$ cat src/rtl/cameralink_grab.sv
// cameralink_grab: CameraLink capture stage. Arms on command, aligns to a
// whole frame, pushes tagged pixels {sol, sof, rgb} into a small FIFO and
// reports line/width counts, frame completion and overflow.
// Optional checksum: define CAMERALINK_GRAB_CHECKSUM_EN to enable frame_sum.
module cameralink_grab #(
  parameter int unsigned FIFO_AW = 4,
  parameter int unsigned CNT_W   = 12
) (
  input  logic             CLOCK,
  input  logic             RESET_n,
  input  logic             VCE,
  input  logic             LVV,
  input  logic             FVV,
  input  logic [7:0]       red,
  input  logic [7:0]       green,
  input  logic [7:0]       blue,
  output logic             cam_enable,
  output logic             cam_request,
  input  logic             enable,
  input  logic             arm,
  output logic             busy,
  output logic             pix_valid,
  input  logic             pix_ready,
  output logic [23:0]      pix_data,
  output logic             pix_sof,
  output logic             pix_sol,
  output logic             frame_done,
  output logic [CNT_W-1:0] line_count,
  output logic [CNT_W-1:0] line_width,
  output logic             overflow,
  output logic [15:0]      frame_sum
);

  localparam int unsigned DEPTH   = 1 << FIFO_AW;
  localparam int unsigned ENTRY_W = 26;
  localparam int unsigned CW      = FIFO_AW + 1;

  typedef enum logic [1:0] {
    ST_IDLE    = 2'd0,
    ST_SYNC    = 2'd1,
    ST_ARMED   = 2'd2,
    ST_CAPTURE = 2'd3
  } state_t;

  state_t             state_q, state_d;
  logic               cam_enable_q, cam_enable_d;
  logic               frame_done_q, frame_done_d;
  logic [CNT_W-1:0]   line_count_q, line_count_d;
  logic [CNT_W-1:0]   line_width_q, line_width_d;
  logic [CNT_W-1:0]   pix_cnt_q, pix_cnt_d;
  logic               overflow_q, overflow_d;
  logic               lvv_q, lvv_d;
  logic               sof_pend_q, sof_pend_d;
  logic               sol_pend_q, sol_pend_d;
  logic [FIFO_AW-1:0] wr_ptr_q, wr_ptr_d;
  logic [FIFO_AW-1:0] rd_ptr_q, rd_ptr_d;
  logic [CW-1:0]      count_q, count_d;
  logic [ENTRY_W-1:0] mem_q [DEPTH];

  logic               wr_en_c;
  logic               rd_en_c;
  logic               full_c;
  logic               cap_cyc_c;
  logic               pix_in_c;
  logic               lvv_rise_c;
  logic               lvv_fall_c;
  logic               sol_now_c;
  logic [ENTRY_W-1:0] wr_entry_c;
  logic [ENTRY_W-1:0] head_c;

`ifdef CAMERALINK_GRAB_CHECKSUM_EN
  logic [15:0]        sum_q, sum_d;
  logic [15:0]        frame_sum_q, frame_sum_d;
`endif

  // Next-state, counters, FIFO control and checksum
  always_comb begin
    state_d      = state_q;
    cam_enable_d = enable;
    frame_done_d = 1'b0;
    line_count_d = line_count_q;
    line_width_d = line_width_q;
    pix_cnt_d    = pix_cnt_q;
    overflow_d   = overflow_q;
    lvv_d        = LVV;
    sof_pend_d   = sof_pend_q;
    sol_pend_d   = sol_pend_q;
    wr_ptr_d     = wr_ptr_q;
    rd_ptr_d     = rd_ptr_q;
    count_d      = count_q;
    wr_en_c      = 1'b0;
    wr_entry_c   = '0;
`ifdef CAMERALINK_GRAB_CHECKSUM_EN
    sum_d        = sum_q;
    frame_sum_d  = frame_sum_q;
`endif

    lvv_rise_c = LVV & ~lvv_q;
    lvv_fall_c = ~LVV & lvv_q;
    // The ARMED cycle that sees FVV rise is handled as the first capture cycle.
    cap_cyc_c  = (state_q == ST_CAPTURE) | ((state_q == ST_ARMED) & FVV);
    pix_in_c   = cap_cyc_c & FVV & LVV & VCE;
    full_c     = (count_q == CW'(DEPTH));
    rd_en_c    = (count_q != '0) & pix_ready;
    sol_now_c  = sol_pend_q | (cap_cyc_c & FVV & lvv_rise_c);

    // Line and per-line pixel counters, both saturating
    if (cap_cyc_c & FVV) begin
      if (lvv_rise_c) begin
        if (line_count_q != {CNT_W{1'b1}}) line_count_d = line_count_q + CNT_W'(1);
        pix_cnt_d = VCE ? CNT_W'(1) : '0;
      end else if (LVV & VCE & (pix_cnt_q != {CNT_W{1'b1}})) begin
        pix_cnt_d = pix_cnt_q + CNT_W'(1);
      end
      if (lvv_fall_c) line_width_d = pix_cnt_q;
    end

    // Pixel tagging and FIFO write; a full FIFO drops the pixel
    sol_pend_d = sol_now_c;
    if (pix_in_c) begin
      sol_pend_d = 1'b0;
      if (!full_c) begin
        wr_en_c    = 1'b1;
        wr_entry_c = {sol_now_c, sof_pend_q, blue, green, red};
        wr_ptr_d   = wr_ptr_q + FIFO_AW'(1);
        sof_pend_d = 1'b0;
`ifdef CAMERALINK_GRAB_CHECKSUM_EN
        sum_d      = sum_q + 16'(red) + 16'(green) + 16'(blue);
`endif
      end else begin
        overflow_d = 1'b1;
      end
    end

    if (rd_en_c) rd_ptr_d = rd_ptr_q + FIFO_AW'(1);

    case ({wr_en_c, rd_en_c})
      2'b10:   count_d = count_q + CW'(1);
      2'b01:   count_d = count_q - CW'(1);
      default: count_d = count_q;
    endcase

    // Frame FSM
    case (state_q)
      ST_IDLE: begin
        if (arm) begin
          state_d      = ST_SYNC;
          overflow_d   = 1'b0;
          line_count_d = '0;
          line_width_d = '0;
          pix_cnt_d    = '0;
          sof_pend_d   = 1'b1;
          sol_pend_d   = 1'b0;
`ifdef CAMERALINK_GRAB_CHECKSUM_EN
          sum_d        = '0;
`endif
        end
      end
      ST_SYNC: begin
        if (!FVV) state_d = ST_ARMED;
      end
      ST_ARMED: begin
        if (FVV) state_d = ST_CAPTURE;
      end
      ST_CAPTURE: begin
        if (!FVV) begin
          state_d      = ST_IDLE;
          frame_done_d = 1'b1;
`ifdef CAMERALINK_GRAB_CHECKSUM_EN
          frame_sum_d  = sum_q;
`endif
        end
      end
      default: state_d = ST_IDLE;
    endcase
  end

  // Control and status registers with synchronous reset
  always_ff @(posedge CLOCK) begin
    if (!RESET_n) begin
      state_q      <= ST_IDLE;
      cam_enable_q <= 1'b0;
      frame_done_q <= 1'b0;
      line_count_q <= '0;
      line_width_q <= '0;
      pix_cnt_q    <= '0;
      overflow_q   <= 1'b0;
      lvv_q        <= 1'b0;
      sof_pend_q   <= 1'b0;
      sol_pend_q   <= 1'b0;
      wr_ptr_q     <= '0;
      rd_ptr_q     <= '0;
      count_q      <= '0;
`ifdef CAMERALINK_GRAB_CHECKSUM_EN
      sum_q        <= '0;
      frame_sum_q  <= '0;
`endif
    end else begin
      state_q      <= state_d;
      cam_enable_q <= cam_enable_d;
      frame_done_q <= frame_done_d;
      line_count_q <= line_count_d;
      line_width_q <= line_width_d;
      pix_cnt_q    <= pix_cnt_d;
      overflow_q   <= overflow_d;
      lvv_q        <= lvv_d;
      sof_pend_q   <= sof_pend_d;
      sol_pend_q   <= sol_pend_d;
      wr_ptr_q     <= wr_ptr_d;
      rd_ptr_q     <= rd_ptr_d;
      count_q      <= count_d;
`ifdef CAMERALINK_GRAB_CHECKSUM_EN
      sum_q        <= sum_d;
      frame_sum_q  <= frame_sum_d;
`endif
    end
  end

  // FIFO storage; contents are qualified by count, so no reset needed
  always_ff @(posedge CLOCK) begin
    if (wr_en_c) mem_q[wr_ptr_q] <= wr_entry_c;
  end

  assign head_c      = mem_q[rd_ptr_q];
  assign pix_valid   = (count_q != '0);
  assign pix_data    = pix_valid ? head_c[23:0] : '0;
  assign pix_sof     = pix_valid & head_c[24];
  assign pix_sol     = pix_valid & head_c[25];
  assign busy        = (state_q != ST_IDLE);
  assign cam_request = (state_q == ST_ARMED);
  assign cam_enable  = cam_enable_q;
  assign frame_done  = frame_done_q;
  assign line_count  = line_count_q;
  assign line_width  = line_width_q;
  assign overflow    = overflow_q;
`ifdef CAMERALINK_GRAB_CHECKSUM_EN
  assign frame_sum   = frame_sum_q;
`else
  assign frame_sum   = 16'h0000;
`endif

endmodule

$ cat config.mk
export PLATFORM = asap7
export DESIGN_NAME = cameralink_grab
export DESIGN_NICKNAME = d
export VERILOG_FILES = /design/src/rtl/cameralink_grab.sv
export SDC_FILE = /design/constraint.sdc
export NUM_CORES = 1
export LEC_CHECK = 0
export BUFFER_PORTS_ARGS = -buffer_cell BUFx2_ASAP7_75t_R
export CAP_MARGIN = 20
export CORE_MARGIN = 1
export CORE_UTILIZATION = 30
export CORNER = TC
export CTS_CLUSTER_DIAMETER = 8
export DETAILED_ROUTE_END_ITERATION = 6
export SETUP_SLACK_MARGIN = 15.0
export SYNTH_ARGS = -nofsm -noshare
export SYNTH_HDL_FRONTEND = slang
export SYNTH_SLANG_ARGS = --single-unit
$ cat constraint.sdc
# times in ps, capacitances in fF
create_clock -name CLOCK -period 820 [get_ports CLOCK]
set_input_delay 82 -clock CLOCK [delete_from_list [all_inputs] [get_ports CLOCK]]
set_output_delay 82 -clock CLOCK [all_outputs]
set_load 1 [all_outputs]
Word level (Yosys, flattened, before mapping)

Memory sizes are Yosys's and may differ from the RTL's. A register that Yosys moved wholly into a read port is not among the register bits.
Cells that the tools add are included.

Register bits: 57
Bits in latches: 0
RAM bits: 416
ROM bits: 0
Memories: 1

Memory list:

| memory | words | width | read ports | clocked after Yosys merged registers in | wr ports | line | source |
|---|---|---|---|---|---|---|---|
| mem_q  | 16    | 26    | 1          | 1                                       | 1        | 58   | `logic [ENTRY_W-1:0] mem_q [DEPTH];` |

Add/sub/neg operators: 6
$mul: 0
Div/mod/pow operators: 0
$lt $le $gt $ge: 0
Eq/ne operators: 12
Shifts and indexed selects: 0
Muxes and demuxes: 42
Bitwise operators: 17
Reduce and logical (&&, ||, !) cells: 7

Operators with widths:

| operator                                                           | count |
|---|---|
| 12-bit two-way mux                                                 | 14 |
| 26-bit two-way mux                                                 | 2 |
| 12-bit by 1-bit adder with 12-bit output, second input constant    | 2 |
| 24-bit two-way mux                                                 | 1 |
| 12-bit != test, second input constant                              | 2 |
| 1-bit two-way mux                                                  | 17 |
| 1-bit AND                                                          | 12 |
| 5-bit one-hot mux with 2 select lines                              | 1 |
| 4-bit by 1-bit adder with 4-bit output, second input constant      | 2 |
| 2-bit two-way mux                                                  | 4 |
| 4-bit two-way mux                                                  | 2 |
| 2-bit != test, second input constant                               | 4 |
| 2-bit one-hot mux with 4 select lines                              | 1 |
| 2-bit == test, second input constant                               | 3 |
| 5-bit by 1-bit adder with 5-bit output, second input constant      | 1 |
| 5-bit == test, second input constant                               | 1 |
| 5-bit nonzero test                                                 | 1 |
| 5-bit by 1-bit subtractor with 5-bit output, second input constant | 1 |
| 2-bit by 1-bit == test with 1-bit output, second input constant    | 2 |
| 2-bit AND reduction                                                | 2 |
| 4-bit AND reduction                                                | 1 |
| 2-bit nonzero test                                                 | 2 |
| 1-bit inverter                                                     | 3 |
| 2-bit logical NOT                                                  | 1 |
| 1-bit OR                                                           | 2 |

Logic depth before layout (Yosys ltp)

Gate-level depths: netlist of the first run.

Depth after elaboration: 9
Depth in mapped cells: 12

Worst setup path before layout of the first run

No wires, ideal clock.

Path kind: input -> register
Start point: input LVV
End point: register count_q[3]
Setup time: 21.0 ps
Data arrival time: 355.8 ps
Required time: 799.0 ps
Path slack: 443.2 ps
Stages on the path: 12
Path buffers: 2
Cell sequence: INVx2 -> OR4x2 -> BUFx6f -> OA21x2 -> BUFx3 -> FAx1 -> INVx1 -> FAx1 -> INVx1 -> AND4x1 -> OR3x1 -> AOI21x1

Cells in the longest elaborated chain, start to end: 5
Elaborated cells between the ends (all ways): 7

Ends and longest elaborated chain:

| item                                                                               | line | source |
|---|---|---|
| start: declaration                                                                 | 12   | `input logic LVV,` |
| 1-bit AND * (2 in a row)                                                           | 102  | `pix_in_c = cap_cyc_c & FVV & LVV & VCE;` |
| 1-bit two-way mux *                                                                | 120  | `if (pix_in_c) begin` |
| 2-bit by 1-bit == test with 1-bit output / 2-bit == test (equally long branches)   | 137  | `case ({wr_en_c, rd_en_c})` |
| 5-bit one-hot mux with 2 select lines / 2-bit nonzero test (equally long branches) | -    |  |
| end signal: assignment                                                             | 211  | `count_q <= count_d;` |
| end: declaration                                                                   | 57   | `logic [CW-1:0] count_q, count_d;` |

Mark *: on every way between the ends. The rest lies on a longest branch, timed or not.
A chain may end at the register's enable or synchronous reset.

==> flow_summary.yaml, run 1 <==
floorplan:
  fp.dieH_um: 35.2
  start_util_pct: 30.3
  dieArea_um2: 1240
  num_io_pins: 104
  core_um2: 1090
  rows: 122
  die_w_um: 35.2
clock_tree:
  cts_tree: "done"
  clkTransAtPathRegs_ps: 18
  cts_buffer_depth: 3
  cts_root_buffer: "BUFx8"
  clock-sinks: 477
  htree_levels: 1
  insertion_delay_ps: 104
  cts_inserted_buffers: 31
critical_path:
  ff2ff_path_depth: 6
  startpoint_type: "flop"
  reg2reg_slack_ps: 345
  timing.rr.end: "mem_q[0][10]$_DFFE_PP_"
  crit_path_end_kind: "primary output"
  path_class: "flop to primary output"
  r2r_start: "count_q[3]$_SDFFE_PN0P_"
  cp_max_fo: 143
  cp.required_ps: 738
  crit_arrival_ps: 623
timing:
  fin_crit_sh_pct: 86.0
  tns_ps: 0
  maxSlewHeadroom_pct: -39.1
  hold_viol: 0
  rsz0062_at_grt: "false"
  final-max-slew-violation-count: 76
  fmax_mhz: 1420
  fin_crit_ps: 705
  setup-violations-final: 0
  clock-skew-final_ps: 11.7
  worstMarginPinSlew_ps: 445
global_route:
  globalRoutem2Util_pct: 18.1
  grt_max_degree: 144
  use_m4_pct: 1.47
  busiest_layer: "M2"
  track_usage_pct: 6.91
  grt_overflow: 0
  grt_use_m3_pct: 12.7
  grt_pass1_vias: 18861
  grt_first_pass_wirelength_um: 10900
route:
  vias: 22053
  dr.pass1.iters: 4
  wl_per_cell_um: 2.56
  drt-initial-drc-count: 563
  route.detailed.drc: 0
  wirelength_um: 7330
  ant_nets: 0
  viasPerCell: 7.70
logic_synthesis:
  async_flop_share_pct: 0
  yosysMostFrequentCell: "NAND2x1"
  ys_seq_elements: 477
  synthDistinctLibCells: 37
  syn_area_um2: 331
  ys.flop_type: "DFFHQNx1"
  yosys.area_share.xor_xnor_pct: 0.629
  netlist_top_cells_count: "NAND2x1, DFFHQNx1, OA21x2"
  synth_area_leader_cell: "DFFHQNx1"
  synth_comb_area_leader: "simple AND/OR/NAND/NOR gates"
  syn_inst: 2607
  avgSynthCellArea_um2: 0.127
  synth.yosys.seq_area_share_pct: 42.0
  synth_area_leaders: "DFFHQNx1, NAND2x1, OA21x2, OA211x2, AO21x1"
  synth_compound_area_share_pct: 22.3
  yosys.area_share.adder_pct: 0.123
  synth_top_area_share_pct: 42.0
  yosys_warnings: 1
  yosys.area_share.simple_pct: 24.7
final_layout:
  diodes: 0
  drive_gt1_share_pct: 30.6
  fillers: 4974
  stdcell_area_um2: 343
  layout.nets: 2567
  syn2layout_area_growth_pct: 3.68
power_and_ir_drop:
  leakagePower_nw: 323
  powerDensity_nw_per_um2: 6000
  peakVddDrop_mv: 2.84
worst_hold_path:
  min_path_type: "input port to flop"
  holdPathEnd: "mem_q[9][16]$_DFFE_PP_"
  holdCritStartpoint: "blue[0]"
  hold_depth: 2
job:
  max_cap_violations: 0
placed_design:
  port-buffer-count: 87
  globalplace.congestion: 0.539
  placed_cell_area_um2: 328
  dpl.hpwl_um: 4180
status:
  status: "complete, but fails checks"
  failed_checks: "slew limit"
repair_timing:
item	in CTS	in global routing
hold buffers	2	0
hold endpoints to repair	2	0
gates resized for setup	0	0
setup buffers	0	0
endpoints found under the setup margin	0	0
layout by cell type, fill, tap and decap left out, drive strengths merged, types with 13 or more instances in the layout:
master	synthesis	routed
OR3	120	120
OA211	228	228
OR5	13	13
DFFHQN	477	477
AO33	26	26
NOR2	137	137
INV	268	277
AND2	31	31
NAND2	499	499
BUF	240	158
AO21	161	161
OA21	268	268
TIELO	1	16
OR4	14	14
AND3	67	67
logic make-up (layout without fill, tap and decap cells):
group | count (synthesis) | count (layout)
other cells | 1 | 16
xor+xnor | 13 | 13
simple gates | 909 | 909
buf+inv | 508 | 443
fa+ha+maj | 2 | 2
flops | 477 | 477
compound gates | 697 | 697
per-layer routing:
metal	share of wire (%)	wire (um)
M7	0	0
M6	0	0
M5	3.6	264
M4	7.9	578
M3	43	3190
M2	45	3300
worst max-delay path by stage:
| stage | from | end | slack, ps | cells past startpoint |
|---|---|---|---|---|
| 6_report | flop | pix_data[11] | 115 | 5 |
| 3_3_place_gp | flop | pix_data[17] | 288 | 6 |
| 2_1_floorplan | LVV | count_q[3]$_SDFFE_PN0P_ | 443 | 12 |
| 5_1_grt | flop | pix_data[0] | 138 | 7 |
| 4_1_cts | flop | pix_data[16] | 175 | 6 |
| 3_5_place_dp | flop | pix_data[16] | 289 | 6 |
where the power goes:
| part | internal (mW) | total, mW | switching [mW] |
|---|---|---|---|
| logic | 0.377 | 0.686 | 0.309 |
| clock network | 0.310 | 0.591 | 0.281 |
| registers | 0.749 | 0.785 | 0.0359 |
| total | 1.44 | 2.06 | 0.627 |
registers in the layout, summed over array words and instances, names as in the netlist, 2 cells and up, named ones only:
register	cells
count_q	5
line_count	12
line_width	12
mem_q	416
pix_cnt_q	12
rd_ptr_q	4
state_q	2
wr_ptr_q	4
stage by stage:
step | hold slack [ps] | util [%] | power (mW) | std cells | setup slack [ps]
2_1_floorplan | 61.6 | - | 1.36 | 2622 | 443
3_3_place_gp | 64.8 | 30.0 | 1.50 | 2803 | 288
3_5_place_dp | 65.1 | 30.0 | 1.50 | 2803 | 289
4_1_cts | 5.84 | 31.4 | 2.08 | 2862 | 175
5_1_grt | 3.61 | 31.5 | 2.13 | 2863 | 138
6_report | 12.2 | 31.5 | 2.06 | 2863 | 115
critical path, stage by stage, from the launching register on:
cell and delay (ps):
DFFHQNx3 111, BUFx10 58, OA211x2 104, OR3x1 34, AO33x2 43, BUFx2 22
area by class of cell:
type	count	area (um2)	area share [%]
tie cells	16	0.700	0.204
clock inverters	17	3.69	1.07
flip-flops and latches	477	139	40.5
inverters	268	11.8	3.44
clock buffers	40	11.4	3.31
repair buffers	118	9.67	2.81
multi-input cells	1621	158	46.1
well taps	306	8.92	2.60
Note: power is estimated with default switching activity, not from simulation.
==> run 2, diff against run 1 <==
- ABC_CLOCK_PERIOD_IN_PS: default -> 820
- CELL_PAD_IN_SITES_DETAIL_PLACEMENT: default -> 0
- CELL_PAD_IN_SITES_GLOBAL_PLACEMENT: default -> 1
- PLACE_DENSITY_LB_ADDON: default -> 0.1
==> flow_summary.yaml, run 2 (synthesis results as in run 1) <==
status:
  status: "finished clean"
timing:
  final-max-slew-violation-count: 0
  fmax_mhz: 1540
  hold_viol: 0
  setup-violations-final: 0
  fin_hold_ws_ps: 16.7
  tns_ps: 0
  maxSlewHeadroom_pct: 20.4
  rsz0062_at_grt: "false"
  fin_crit_sh_pct: 79.1
  timing.final.ws_setup_ps: 172
  clock-skew-final_ps: 13.0
  fin_crit_ps: 648
  worstMarginPinSlew_ps: 255
global_route:
  grt_pass1_vias: 19915
  grt_max_degree: 122
  track_usage_pct: 8.32
  grt_overflow: 0
  grt_first_pass_wirelength_um: 12500
critical_path:
  crit_cells: 5
  critPathBufInv: 2
  startpoint_type: "flop"
  crit_chain: "BUFx24 -> OA211x2 -> OR3x1 -> AO33x2 -> BUFx2"
  cp_top_family: "flip-flops"
  ff2ff_path_depth: 6
  slowest_stage: "DFFHQNx3"
  timing.rr.end: "mem_q[8][9]$_DFFE_PP_"
  cp_max_fo: 121
  crit_arrival_ps: 566
  path_class: "flop to primary output"
  cpPeakStageDelay_ps: 134
  r2r_start: "wr_ptr_q[3]$_SDFFE_PN0P_"
  cp.required_ps: 738
  reg2reg_slack_ps: 315
  crit_path_end_kind: "primary output"
final_layout:
  fin_util_pct: 32.0
  layout.nets: 2582
  diodes: 0
  drive_gt1_share_pct: 31.3
  syn2layout_area_growth_pct: 5.54
  final_common_cell: "NAND2x1"
  final_cell_mix: "NAND2x1, DFFHQNx1, OA21x2"
  top_register: "mem_q"
  largest_register_ffs: 416
  stdcell_area_um2: 350
  layoutNonFillerInstCount: 2888
  fillers: 5101
clock_tree:
  cts_inserted_buffers: 43
  clkTransAtPathRegs_ps: 14
  cts_root_buffer: "BUFx8"
  insertion_delay_ps: 104
  cts_buffer_depth: 3
  ctsResizeCount: 0
  htree_levels: 2
  clock-sinks: 477
  cts_tree: "done"
route:
  dr.pass1.iters: 5
  route.detailed.drc: 0
  drt-initial-drc-count: 485
  ant_nets: 0
  viasPerCell: 7.69
  wirelength_um: 8730
  vias: 22203
  wl_per_cell_um: 3.02
floorplan:
  rows: 122
  dieArea_um2: 1240
  fp.dieH_um: 35.2
  num_io_pins: 104
  die_w_um: 35.2
  start_util_pct: 30.3
  core_um2: 1090
placed_design:
  dpl.hpwl_um: 5110
  place_inst: 2807
  placed_cell_area_um2: 329
  globalplace.congestion: 0.534
  port-buffer-count: 87
  pre_cts_slack_ps: 302
power_and_ir_drop:
  powerDensity_nw_per_um2: 6410
  combinationalPowerShare_pct: 30.6
  intPower_mw: 1.55
  seq_power_share_pct: 35.6
  clkPwrFrac_pct: 33.7
  totalPowerFinal_mw: 2.24
  switchingPower_uw: 690
  leakagePower_nw: 332
  swShare_pct: 30.8
  peakVddDrop_mv: 1.90
worst_hold_path:
  min_path_type: "input port to flop"
  holdCritStartpoint: "blue[3]"
  holdPathEnd: "mem_q[0][19]$_DFFE_PP_"
  hold_depth: 2
job:
  max_cap_violations: 0
run 2: cell type report:
cell class	count	area, um2	share of cell area, %
flip-flops and latches	477	139	39.8
well taps	306	8.92	2.55
repair buffers	121	10.0	2.87
clock inverters	26	5.48	1.57
clock buffers	53	15.4	4.39
multi-input cells	1621	158	45.2
tie cells	16	0.700	0.200
inverters	268	11.8	3.38
run 2: repair_timing:
item,CTS,global route
hold endpoints to repair,2,0
setup buffers,0,0
hold buffers,2,0
run 2: metal layers:
layer | wire length, um | vias up | track usage, %
M4 | 422 | 130 | 1.42
M7 | 0 | - | 0
M1 | - | 8510 | -
M2 | 3960 | 12761 | 20.7
M5 | 306 | 0 | 2.21
M6 | 0 | 0 | 0
M3 | 4040 | 802 | 16.2
run 2: worst max path at each step:
stage | end | start
3_5_place_dp | pix_data[23] | flop
6_report | pix_data[11] | flop
5_1_grt | pix_data[2] | flop
2_1_floorplan | count_q[3]$_SDFFE_PN0P_ | LVV
4_1_cts | pix_data[23] | flop
3_3_place_gp | pix_data[23] | flop
run 2: power by group through the flow:
stage / Clock, mW / Sequential [mW] / Combinational, mW
after global routing: 0.790 / 0.800 / 0.727
after floorplan: 0 / 0.803 / 0.557
after detailed placement: 0 / 0.819 / 0.696
final: 0.756 / 0.798 / 0.686
after CTS: 0.769 / 0.799 / 0.699
after global placement: 0 / 0.819 / 0.698
run 2: worst register-to-register path, stage by stage (launching register included):
cell	delay [ps]
DFFHQNx1	137
INVx1	74
NAND2x1	27
OR4x1	105
BUFx6f	58
NAND2x1	62
OA21x2	25
